File: src/rtl/craft_round_ctrl.sv
// Round sequencer for the nibble-serial CRAFT datapath: LOAD, ROUND x (NUM_ROUNDS-1), FINAL, UNLOAD.
// Optional feature: define CRAFT_CTRL_ABORT_EN to add an 'abort' input that cancels a run.
module craft_round_ctrl #(
   parameter int NUM_ROUNDS = 32,
   parameter int NIBBLES    = 16,
   parameter int RW         = 8
) (
   input  logic          clk,
   input  logic          rst_n,
   input  logic          start,
`ifdef CRAFT_CTRL_ABORT_EN
   input  logic          abort,
`endif
   output logic          load_en,
   output logic          round_en,
   output logic [3:0]    nib_idx,
   output logic [RW-1:0] round,
   output logic          cm0,
   output logic          cm1,
   output logic          ck0,
   output logic          sb_bypass,
   output logic          out_valid,
   output logic          busy,
   output logic          done
);

   typedef enum logic [2:0] {
      IDLE   = 3'd0,
      LOAD   = 3'd1,
      ROUND  = 3'd2,
      FINAL  = 3'd3,
      UNLOAD = 3'd4
   } state_t;

   localparam logic [3:0]    LAST_NIB  = 4'(NIBBLES - 1);
   localparam logic [RW-1:0] FINAL_RND = RW'(NUM_ROUNDS - 1);

   state_t          state, state_next;
   logic [3:0]      nib_next;
   logic [RW-1:0]   round_next;
   logic [RW-1:0]   round_inc;
   logic            done_next;
   logic            last_nib;
   logic            cancel;

   always_ff @(posedge clk or negedge rst_n) begin
      if (!rst_n) begin
         state   <= IDLE;
         nib_idx <= 4'd0;
         round   <= '0;
         done    <= 1'b0;
      end else begin
         state   <= state_next;
         nib_idx <= nib_next;
         round   <= round_next;
         done    <= done_next;
      end
   end

   assign last_nib  = (nib_idx == LAST_NIB);
   assign round_inc = round + RW'(1);

`ifdef CRAFT_CTRL_ABORT_EN
   assign cancel = abort && (state != IDLE);
`else
   assign cancel = 1'b0;
`endif

   always_comb begin
      state_next = state;
      nib_next   = nib_idx;
      round_next = round;
      done_next  = 1'b0;
      load_en    = 1'b0;
      round_en   = 1'b0;
      sb_bypass  = 1'b0;
      out_valid  = 1'b0;
      cm0        = 1'b0;
      cm1        = 1'b0;
      ck0        = 1'b0;
      busy       = (state != IDLE);

      if (state != IDLE)
         nib_next = last_nib ? 4'd0 : nib_idx + 4'd1;

      case (state)
         IDLE: begin
            if (start) begin
               state_next = LOAD;
               nib_next   = 4'd0;
               round_next = '0;
            end
         end
         LOAD: begin
            load_en = 1'b1;
            if (last_nib)
               state_next = ROUND;
         end
         ROUND: begin
            round_en = 1'b1;
            if (last_nib) begin
               round_next = round_inc;
               if (round_inc == FINAL_RND)
                  state_next = FINAL;
            end
         end
         FINAL: begin
            round_en  = 1'b1;
            sb_bypass = 1'b1;
            if (last_nib)
               state_next = UNLOAD;
         end
         UNLOAD: begin
            out_valid = 1'b1;
            if (last_nib) begin
               state_next = IDLE;
               round_next = '0;
               done_next  = 1'b1;
            end
         end
         default: begin
            state_next = IDLE;
            nib_next   = 4'd0;
            round_next = '0;
         end
      endcase

      // Row-major order: the first two rows go through MixColumns, row 0 also gets the constant.
      if (state == ROUND || state == FINAL) begin
         cm0 = (nib_idx < 4'd8);
         cm1 = (nib_idx < 4'd4);
         ck0 = (nib_idx == 4'd0);
      end

      if (cancel) begin
         state_next = IDLE;
         nib_next   = 4'd0;
         round_next = '0;
         done_next  = 1'b0;
      end
   end

endmodule

File: config.mk
export PLATFORM = asap7
export DESIGN_NAME = craft_round_ctrl
export DESIGN_NICKNAME = d
export VERILOG_FILES = /design/src/rtl/craft_round_ctrl.sv
export SDC_FILE = /design/constraint.sdc
export NUM_CORES = 1
export LEC_CHECK = 0
export ABC_CLOCK_PERIOD_IN_PS = 280
export BUFFER_PORTS_ARGS = -buffer_cell BUFx2_ASAP7_75t_R
export CORE_MARGIN = 3
export CORE_UTILIZATION = 40
export CORNER = BC
export DETAILED_ROUTE_END_ITERATION = 10
export PLACE_DENSITY = 0.63
export SYNTH_ARGS = -nofsm -noshare
export SYNTH_HDL_FRONTEND = slang
export SYNTH_SLANG_ARGS = --single-unit
File: constraint.sdc
# times in ps, capacitances in fF
create_clock -name clk -period 280 [get_ports clk]
set_input_delay 28 -clock clk [delete_from_list [all_inputs] [get_ports clk]]
set_output_delay 28 -clock clk [all_outputs]
set_load 1 [all_outputs]
==> results.py, run 1 <==
metrics = {
    "outcome": {
        "status": "finished, final reports clean",
    },
    "grt": {
        "track_usage_pct": 2.82,
        "top_usage_layer": "M2",
        "grt_first_pass_wirelength_um": 505,
        "grt_max_degree": 17,
        "m2_usage_pct": 6.19,
        "grt.overflow.total": 0,
        "grt_use_m4_pct": 1.69,
        "grt_pass1_vias": 946,
        "grt_use_m3_pct": 4.91,
    },
    "power_and_ir_drop": {
        "pwr-share-comb_pct": 4.4,
        "switching_power_uw": 33.2,
        "power.share.sequential_pct": 44.5,
        "finalPower_uw": 116,
        "power.leakage_nw": 10.5,
        "intPower_uw": 83.0,
        "switching_share_pct": 28.5,
        "clockPowerShare_pct": 51.1,
        "vdd_drop_max_v": 0.00180,
        "powerDensity_mw_per_mm2": 6470,
    },
    "timing": {
        "fin_skew_ps": 2.68,
        "rsz0062_at_grt": "no",
        "fmax_mhz": 4420,
        "finalHoldViolCount": 0,
        "setup_viol": 0,
        "report.final.slew_viol_count": 0,
        "period_share_pct": 80.9,
        "slew_headroom_pct": 82.7,
        "fin_tns_setup_ps": 0,
        "worstMarginPinSlew_ps": 55.3,
        "min_period_ps": 226,
    },
    "logic_synthesis": {
        "synth_common_cells": "INVx1, DFFASRHQNx1, AND3x1, AO21x1",
        "postSynthAreaPerCell_um2": 0.134,
        "synth_cell_types": 28,
        "ys_ff_latch": 16,
        "netlist.area_leader.share_pct": 42.6,
        "synth_area_um2": 14.2,
        "netlist_top_cells_area": "DFFASRHQNx1, AND3x1, AO21x1",
        "async_flop_share_pct": 100,
        "yosys.area.top_type": "DFFASRHQNx1",
        "synthFlopType": "DFFASRHQNx1",
        "yosysSeqAreaShare_pct": 42.6,
        "ys_warn_count": 1,
        "syn_inst": 106,
        "yosysMostFrequentCell": "INVx1",
    },
    "floorplan": {
        "core_um2": 33.7,
        "start_util_pct": 42.3,
        "fp.dieW_um": 12.0,
        "dieArea_um2": 143,
        "ioPinCount": 24,
        "rows": 21,
        "die_h_um": 12.0,
    },
    "critical_path": {
        "reg2regPathDepth": 5,
        "cp.required_ps": 301,
        "crit_type": "reg -> reg",
        "cp.arrival_ps": 248,
        "path_max_fanout": 8,
        "cp-start-kind": "flip-flop",
        "end_kind": "flip-flop",
    },
    "routing": {
        "ant_nets": 0,
        "wirelength_um": 330,
        "routed_via_density": 5.87,
        "drt_first_pass_iters": 3,
        "drt_iter0_markers": 11,
        "wire_per_inst_um": 1.75,
        "via_count": 1110,
        "drc": 0,
    },
    "finish": {
        "diodes": 0,
        "layout-drive-gt1-share_pct": 35.4,
        "syn_to_final_growth_pct": 26.2,
        "nets": 151,
    },
    "clocking": {
        "cts_made_buffers": 3,
        "cts_tree": "done",
        "cts.root.buffer_cell": "BUFx2",
        "worstSkewPairLatency_ps": 33,
        "cts.clk_slew.worst_paths_ps": 22,
        "clock_sinks": 16,
        "h-tree-depth": 1,
        "cts_setup_buffers": 0,
        "cts_buffer_depth": 2,
        "cts_hold_buffers": 1,
        "post_cts_resized": 0,
    },
    "place": {
        "hpwl_um": 259,
        "gp_congestion": 0.490,
        "portBuffers": 23,
    },
    "hold_path": {
        "hp-class": "in -> async",
    },
    "run": {
        "maxCapViolCount": 0,
    },
}
-- state kept, by name, indices dropped and copies added (netlist names) --
register,count
done,1
round,8
nib_idx,4
state,3
-- cell usage in the layout, fill, tap and decap left out --
master | synthesis | layout
AND2x2 | 5 | 5
AND2x6 | 1 | 1
AND3x1 | 11 | 11
AND3x2 | 2 | 2
AND4x1 | 2 | 2
AO21x1 | 10 | 10
AO22x1 | 1 | 1
AO32x1 | 3 | 3
AOI211x1 | 1 | 1
BUFx2 | 0 | 27
BUFx3 | 1 | 1
BUFx8 | 0 | 1
DFFASRHQNx1 | 16 | 16
INVx1 | 20 | 20
NAND2x1 | 5 | 5
NOR2x1 | 1 | 1
OA211x2 | 3 | 3
OA21x2 | 2 | 2
OAI21x1 | 3 | 3
OR2x2 | 2 | 2
OR3x1 | 2 | 2
OR3x2 | 1 | 1
OR3x4 | 3 | 3
OR4x2 | 2 | 2
OR5x1 | 3 | 3
TIEHIx1 | 1 | 16
XNOR2x1 | 1 | 1
XNOR2x2 | 1 | 1
XOR2x2 | 1 | 1
-- stage by stage --
stage	util, %	instances	hold WS (ps)	worst slack, ps	area (um^2)
after global routing	53.3	189	8.85	48.5	18.0
final	53.3	189	9.45	53.6	18.0
after CTS	53.3	189	9.74	54.1	18.0
after global placement	51.9	184	35.1	60.5	17.5
after detailed placement	51.9	184	35.0	57.9	17.5
after floorplan	-	121	11.1	73.8	14.9
-- logic make-up after synthesis --
family / synth area share, %
buffers and inverters: 8.81
and+or+nand+nor: 27.7
DFF: 42.6
AOI/OAI and AO/OA: 17.1
other: 0.307
xor gates and xnor gates: 3.48
-- area by class of cell --
class / instances / area (um^2)
fillers: 205 / 15.7
multi-input cells: 66 / 6.87
flip-flops and latches: 16 / 6.07
repair buffers: 25 / 1.84
well taps: 42 / 1.22
inverters: 20 / 0.875
tie cells: 16 / 0.700
clock buffers: 4 / 0.394
-- critical path: stages, from the launching register on --
cell and delay (ps):
DFFASRHQNx1 60, OR4x2 42, AND3x2 20, OR5x1 54, OAI21x1 15, AND3x2 21
-- power groups by stage --
stage	registers [mW]	clock network, mW	logic (mW)
after floorplan	0.0534	0	0.00230
after global placement	0.0534	0	0.00478
after detailed placement	0.0534	0	0.00479
after CTS	0.0517	0.0604	0.00510
after global routing	0.0517	0.0635	0.00556
final	0.0517	0.0594	0.00509
-- worst paths after layout --
kind / from / end / slack, ps
setup / recovery: nib_idx[0] / round[4] / 54
hold / removal: rst_n / round[7] / 9
setup reg to reg: nib_idx[0] / round[4] / 54
hold reg to reg: state[2] / state[0] / 54
max in group asynchronous: rst_n / nib_idx[3] / 258
min in group clk: start / round[4] / 30
-- metal layers --
| layer | vias up | routed length (um) |
|---|---|---|
| M7 | - | 0 |
| M6 | 0 | 0 |
| M5 | 0 | 17 |
| M4 | 17 | 38 |
| M3 | 63 | 147 |
| M2 | 603 | 125 |
| M1 | 427 | - |
(Power assumes the default switching activity.)
==> run 2, diff against run 1 <==
- ABC_CLOCK_PERIOD_IN_PS: 280 -> 210
- clock period: 280 -> 210 ps (I/O delays scaled with it)
==> run 2 against run 1 <==
Clock power decreased by 7.6%. Hold slack got worse by 5.4 ps. Maximum frequency increased by 12%. Sequential power increased by 33%. Core utilization increased by 1.6 points. Register-to-register slack got worse by 47 ps. Global-route usage increased by 0.10 points. Wire length decreased by 0.30%.
==> results.py, run 2 (synthesis gave the netlist of run 1 again) <==
metrics = {
    "timing": {
        "fin_skew_ps": 2.72,
        "fmax_mhz": 4930,
        "layout_setup_ws_ps": 7.00,
        "fin_tns_setup_ps": 0,
        "setup_viol": 0,
        "slew_headroom_pct": 82.8,
        "worstMarginPinSlew_ps": 54.9,
        "finalHoldViolCount": 0,
        "report.final.slew_viol_count": 0,
        "min_period_ps": 203,
        "whs_ps": 4.08,
        "period_share_pct": 96.7,
        "rsz0062_at_grt": "no",
    },
    "finish": {
        "largest_reg_flops": 8,
        "final_common_cell": "BUFx2",
        "nets": 159,
        "layout-drive-gt1-share_pct": 39.6,
        "multiInputGateArea_um2": 6.88,
        "top_regs": "round (8), nib_idx (4), state (3)",
        "syn_to_final_growth_pct": 30.1,
        "fill_cells": 203,
        "final_cell_mix": "BUFx2, INVx1, DFFASRHQNx1, TIEHIx1, AND3x1",
        "diodes": 0,
        "regMostFlops": "round",
        "fin_area_um2": 18.5,
        "seq_area_um2": 6.07,
    },
    "grt": {
        "grt_pass1_vias": 1065,
        "track_usage_pct": 2.92,
        "grt_max_degree": 17,
        "grt.overflow.total": 0,
        "grt_first_pass_wirelength_um": 528,
    },
    "place": {
        "hpwl_um": 267,
        "pre_cts_ws_ps": 5.66,
        "portBuffers": 23,
        "gp_congestion": 0.472,
        "place_area_um2": 18.1,
    },
    "floorplan": {
        "core_um2": 33.7,
        "ioPinCount": 24,
        "fp.dieW_um": 12.0,
        "rows": 21,
        "die_h_um": 12.0,
        "dieArea_um2": 143,
        "start_util_pct": 42.3,
    },
    "critical_path": {
        "cp.required_ps": 230,
        "path_max_fanout": 8,
        "cp.arrival_ps": 223,
        "end_kind": "flip-flop",
        "crit_type": "reg -> reg",
        "cp-start-kind": "flip-flop",
    },
    "clocking": {
        "cts_tree": "done",
        "cts.clk_slew.worst_paths_ps": 19,
        "cts_made_buffers": 3,
        "clock_sinks": 16,
        "cts_buffer_depth": 2,
        "worstSkewPairLatency_ps": 32,
        "h-tree-depth": 1,
        "cts.root.buffer_cell": "BUFx2",
    },
    "outcome": {
        "status": "finished, final reports clean",
    },
    "run": {
        "maxCapViolCount": 0,
    },
    "routing": {
        "drt_first_pass_iters": 4,
        "ant_nets": 0,
        "drt_iter0_markers": 22,
        "routed_via_density": 5.64,
        "wire_per_inst_um": 1.68,
        "via_count": 1105,
        "drc": 0,
        "wirelength_um": 329,
    },
    "power_and_ir_drop": {
        "power.leakage_nw": 11.5,
        "vdd_drop_max_v": 0.00214,
        "finalPower_uw": 131,
        "powerDensity_mw_per_mm2": 7060,
    },
    "hold_path": {
        "hp-class": "in -> async",
    },
}
==> run 2: report_power, final <==
part	internal, mW	switching [mW]
registers	0.0690	0
clock network	0.0195	0.0354
logic	0.00104	0.00575
==> run 2: per-layer routing <==
metal / global-route usage, % / vias up / part of all wire (%) / wire [um]
M5: 0.872 / 0 / 3.0 / 10
M7: 0 / - / 0 / 0
M1: - / 442 / - / -
M2: 6.18 / 582 / 38 / 124
M6: 0 / 0 / 0 / 0
M4: 1.77 / 16 / 12 / 39
M3: 5.47 / 65 / 47 / 154
==> run 2: worst paths after layout <==
path / startpoint / slack, ps / cells past startpoint / endpoint
min in group clk: start / 22 / 4 / round[4]
hold reg to reg: round[6] / 53 / 1 / round[6]
setup reg to reg: nib_idx[0] / 7 / 5 / round[4]
max in group asynchronous: rst_n / 194 / 2 / round[7]
hold / removal: rst_n / 4 / 2 / done
setup / recovery: nib_idx[0] / 7 / 5 / round[4]
==> run 2: area by class of cell <==
| type | instances | share of cell area, % |
|---|---|---|
| inverters | 20 | 4.80 |
| clock buffers | 3 | 1.18 |
| multi-input cells | 66 | 37.2 |
| tie cells | 16 | 3.78 |
| well taps | 42 | 6.61 |
| repair buffers | 33 | 13.7 |
| flip-flops and latches | 16 | 32.8 |
==> run 2: through the flow <==
step	util, %	std cells
global placement	53.8	191
detailed placement	53.8	191
CTS	54.9	196
floorplan	-	121
finish	55.0	196
global route	55.0	196
==> run 2: repair_timing <==
item,4_1_cts,5_1_grt
endpoints found under the setup margin,1,4
resized for setup,0,2
hold buffers,1,0
endpoints found under the hold margin,16,0
setup buffers,1,0
==> run 2: critical path, cell delays in order, from the launching register on <==
cell         delay, ps
DFFASRHQNx1         45
OR4x2               39
AND3x2              20
OR5x2               52
OAI21x1             13
AND3x2              21
==> run 3, diff against run 2 <==
- ABC_CLOCK_PERIOD_IN_PS: 210 -> 240
- GPL_TIMING_DRIVEN: not set -> 0
- clock period: 210 -> 240 ps (I/O delays scaled with it)
==> run 3 against run 2 <==
Sequential share of layout area up 0.79 points. Die area unchanged. Power down 12%. Sequential cell count unchanged. Sequential power down 12%. Register-to-register slack better by 12 ps.
==> results.py, run 3 (synthesis gave the netlist of run 1 again) <==
metrics = {
    "critical_path": {
        "crit_start": "nib_idx[0]",
        "path_max_fanout": 8,
        "end_kind": "flip-flop",
        "crit_type": "reg -> reg",
        "reg2regPathDepth": 6,
        "r2r_slack_ps": 19,
        "cp.required_ps": 260,
        "cp-start-kind": "flip-flop",
        "endpoint": "round[4]",
        "reg2reg_to": "round[4]",
        "cp.arrival_ps": 241,
        "rr_startpoint": "nib_idx[0]",
    },
    "timing": {
        "setup_viol": 0,
        "fmax_mhz": 4520,
        "period_share_pct": 92.1,
        "report.final.slew_viol_count": 0,
        "whs_ps": 6.65,
        "rsz0062_at_grt": "no",
        "fin_tns_setup_ps": 0,
        "min_period_ps": 221,
        "worstMarginPinSlew_ps": 53.8,
        "slew_headroom_pct": 83.2,
        "fin_skew_ps": 2.28,
        "layout_setup_ws_ps": 18.8,
        "finalHoldViolCount": 0,
    },
    "grt": {
        "grt_first_pass_wirelength_um": 507,
        "grt.overflow.total": 0,
        "grt_max_degree": 17,
        "grt_pass1_vias": 992,
        "track_usage_pct": 2.82,
    },
    "floorplan": {
        "rows": 21,
        "start_util_pct": 42.3,
        "dieArea_um2": 143,
        "ioPinCount": 24,
        "die_h_um": 12.0,
        "fp.dieW_um": 12.0,
        "core_um2": 33.7,
    },
    "power_and_ir_drop": {
        "powerDensity_mw_per_mm2": 6350,
        "intPower_uw": 78.4,
        "switching_power_uw": 36.5,
        "clockPowerShare_pct": 42.2,
        "vdd_drop_max_v": 0.00173,
        "power.leakage_nw": 10.9,
        "switching_share_pct": 31.8,
        "pwr-share-comb_pct": 5.2,
        "power.share.sequential_pct": 52.6,
    },
    "clocking": {
        "cts_buffer_depth": 2,
        "cts_tree": "done",
        "cts_hold_buffers": 1,
        "worstSkewPairLatency_ps": 32,
        "cts.root.buffer_cell": "BUFx2",
        "post_cts_resized": 0,
        "clock_sinks": 16,
        "cts_made_buffers": 3,
        "cts.clk_slew.worst_paths_ps": 20,
        "cts_setup_buffers": 0,
        "h-tree-depth": 1,
    },
    "finish": {
        "diodes": 0,
        "nets": 153,
        "regMostFlops": "round",
        "largest_reg_flops": 8,
        "top_regs": "round (8), nib_idx (4), state (3)",
        "syn_to_final_growth_pct": 27.0,
        "multiInputGateArea_um2": 6.87,
        "fill_cells": 206,
        "final_common_cell": "BUFx2",
        "layout-drive-gt1-share_pct": 35.8,
        "final_cell_mix": "BUFx2, INVx1, DFFASRHQNx1, TIEHIx1, AND3x1",
        "seq_area_um2": 6.07,
    },
    "routing": {
        "wire_per_inst_um": 1.73,
        "wirelength_um": 329,
        "wirelength_m2_um": 126,
        "drt_first_pass_iters": 2,
        "routed_via_density": 6.02,
        "ant_nets": 0,
        "via_count": 1144,
        "dr_wl_m4_um": 42,
        "drc": 0,
        "wl_m3_um": 145,
        "drt_iter0_markers": 17,
        "route.top_layer_used": "M5",
    },
    "place": {
        "portBuffers": 23,
        "hpwl_um": 262,
        "pre_cts_ws_ps": 24.4,
        "gp_congestion": 0.477,
    },
    "outcome": {
        "status": "finished, final reports clean",
    },
    "run": {
        "maxCapViolCount": 0,
    },
    "hold_path": {
        "hp-class": "in -> async",
    },
}
[run 3: per-layer routing]
metal	vias up	GRT usage (%)
M4	18	1.71
M7	-	0
M5	0	1.02
M3	71	5.02
M1	431	-
M6	0	0
M2	624	6.11
[run 3: layout make-up]
| cell class | instances | area share (%) |
|---|---|---|
| multi-input cells | 66 | 38.0 |
| flip-flops and latches | 16 | 33.5 |
| repair buffers | 24 | 9.68 |
| well taps | 42 | 6.77 |
| inverters | 20 | 4.84 |
| tie cells | 16 | 3.87 |
| plain buffers | 3 | 2.10 |
| clock buffers | 3 | 1.21 |
[run 3: worst max-delay path, stage by stage, from the launching register on]
cell,delay [ps]
DFFASRHQNx1,60
OR4x2,43
AND3x2,21
OR5x1,36
BUFx6f,17
OAI21x1,10
AND3x2,21
[run 3: per-stage QoR]
step | total power [mW] | instance area [um^2] | cells | utilization [%]
detailed placement | 0.0679 | 17.8 | 186 | 52.8
global placement | 0.0678 | 17.8 | 186 | 52.8
CTS | 0.115 | 18.1 | 190 | 53.7
global route | 0.119 | 18.1 | 190 | 53.7
finish | 0.115 | 18.1 | 190 | 53.7
floorplan | 0.0650 | 14.9 | 121 | -
[run 3: worst min-delay path by stage]
stage / startpoint / end / slack [ps]
detailed placement: rst_n / done / 31
floorplan: rst_n / done / 7
CTS: rst_n / done / 7
global placement: rst_n / done / 31
global route: rst_n / done / 6
finish: rst_n / done / 7
[run 3: power by group through the flow]
stage | logic, mW | registers, mW | clock network, mW
floorplan | 0.00268 | 0.0623 | 0
global placement | 0.00553 | 0.0623 | 0
detailed placement | 0.00560 | 0.0623 | 0
CTS | 0.00595 | 0.0604 | 0.0491
global route | 0.00645 | 0.0603 | 0.0522
finish | 0.00597 | 0.0604 | 0.0485
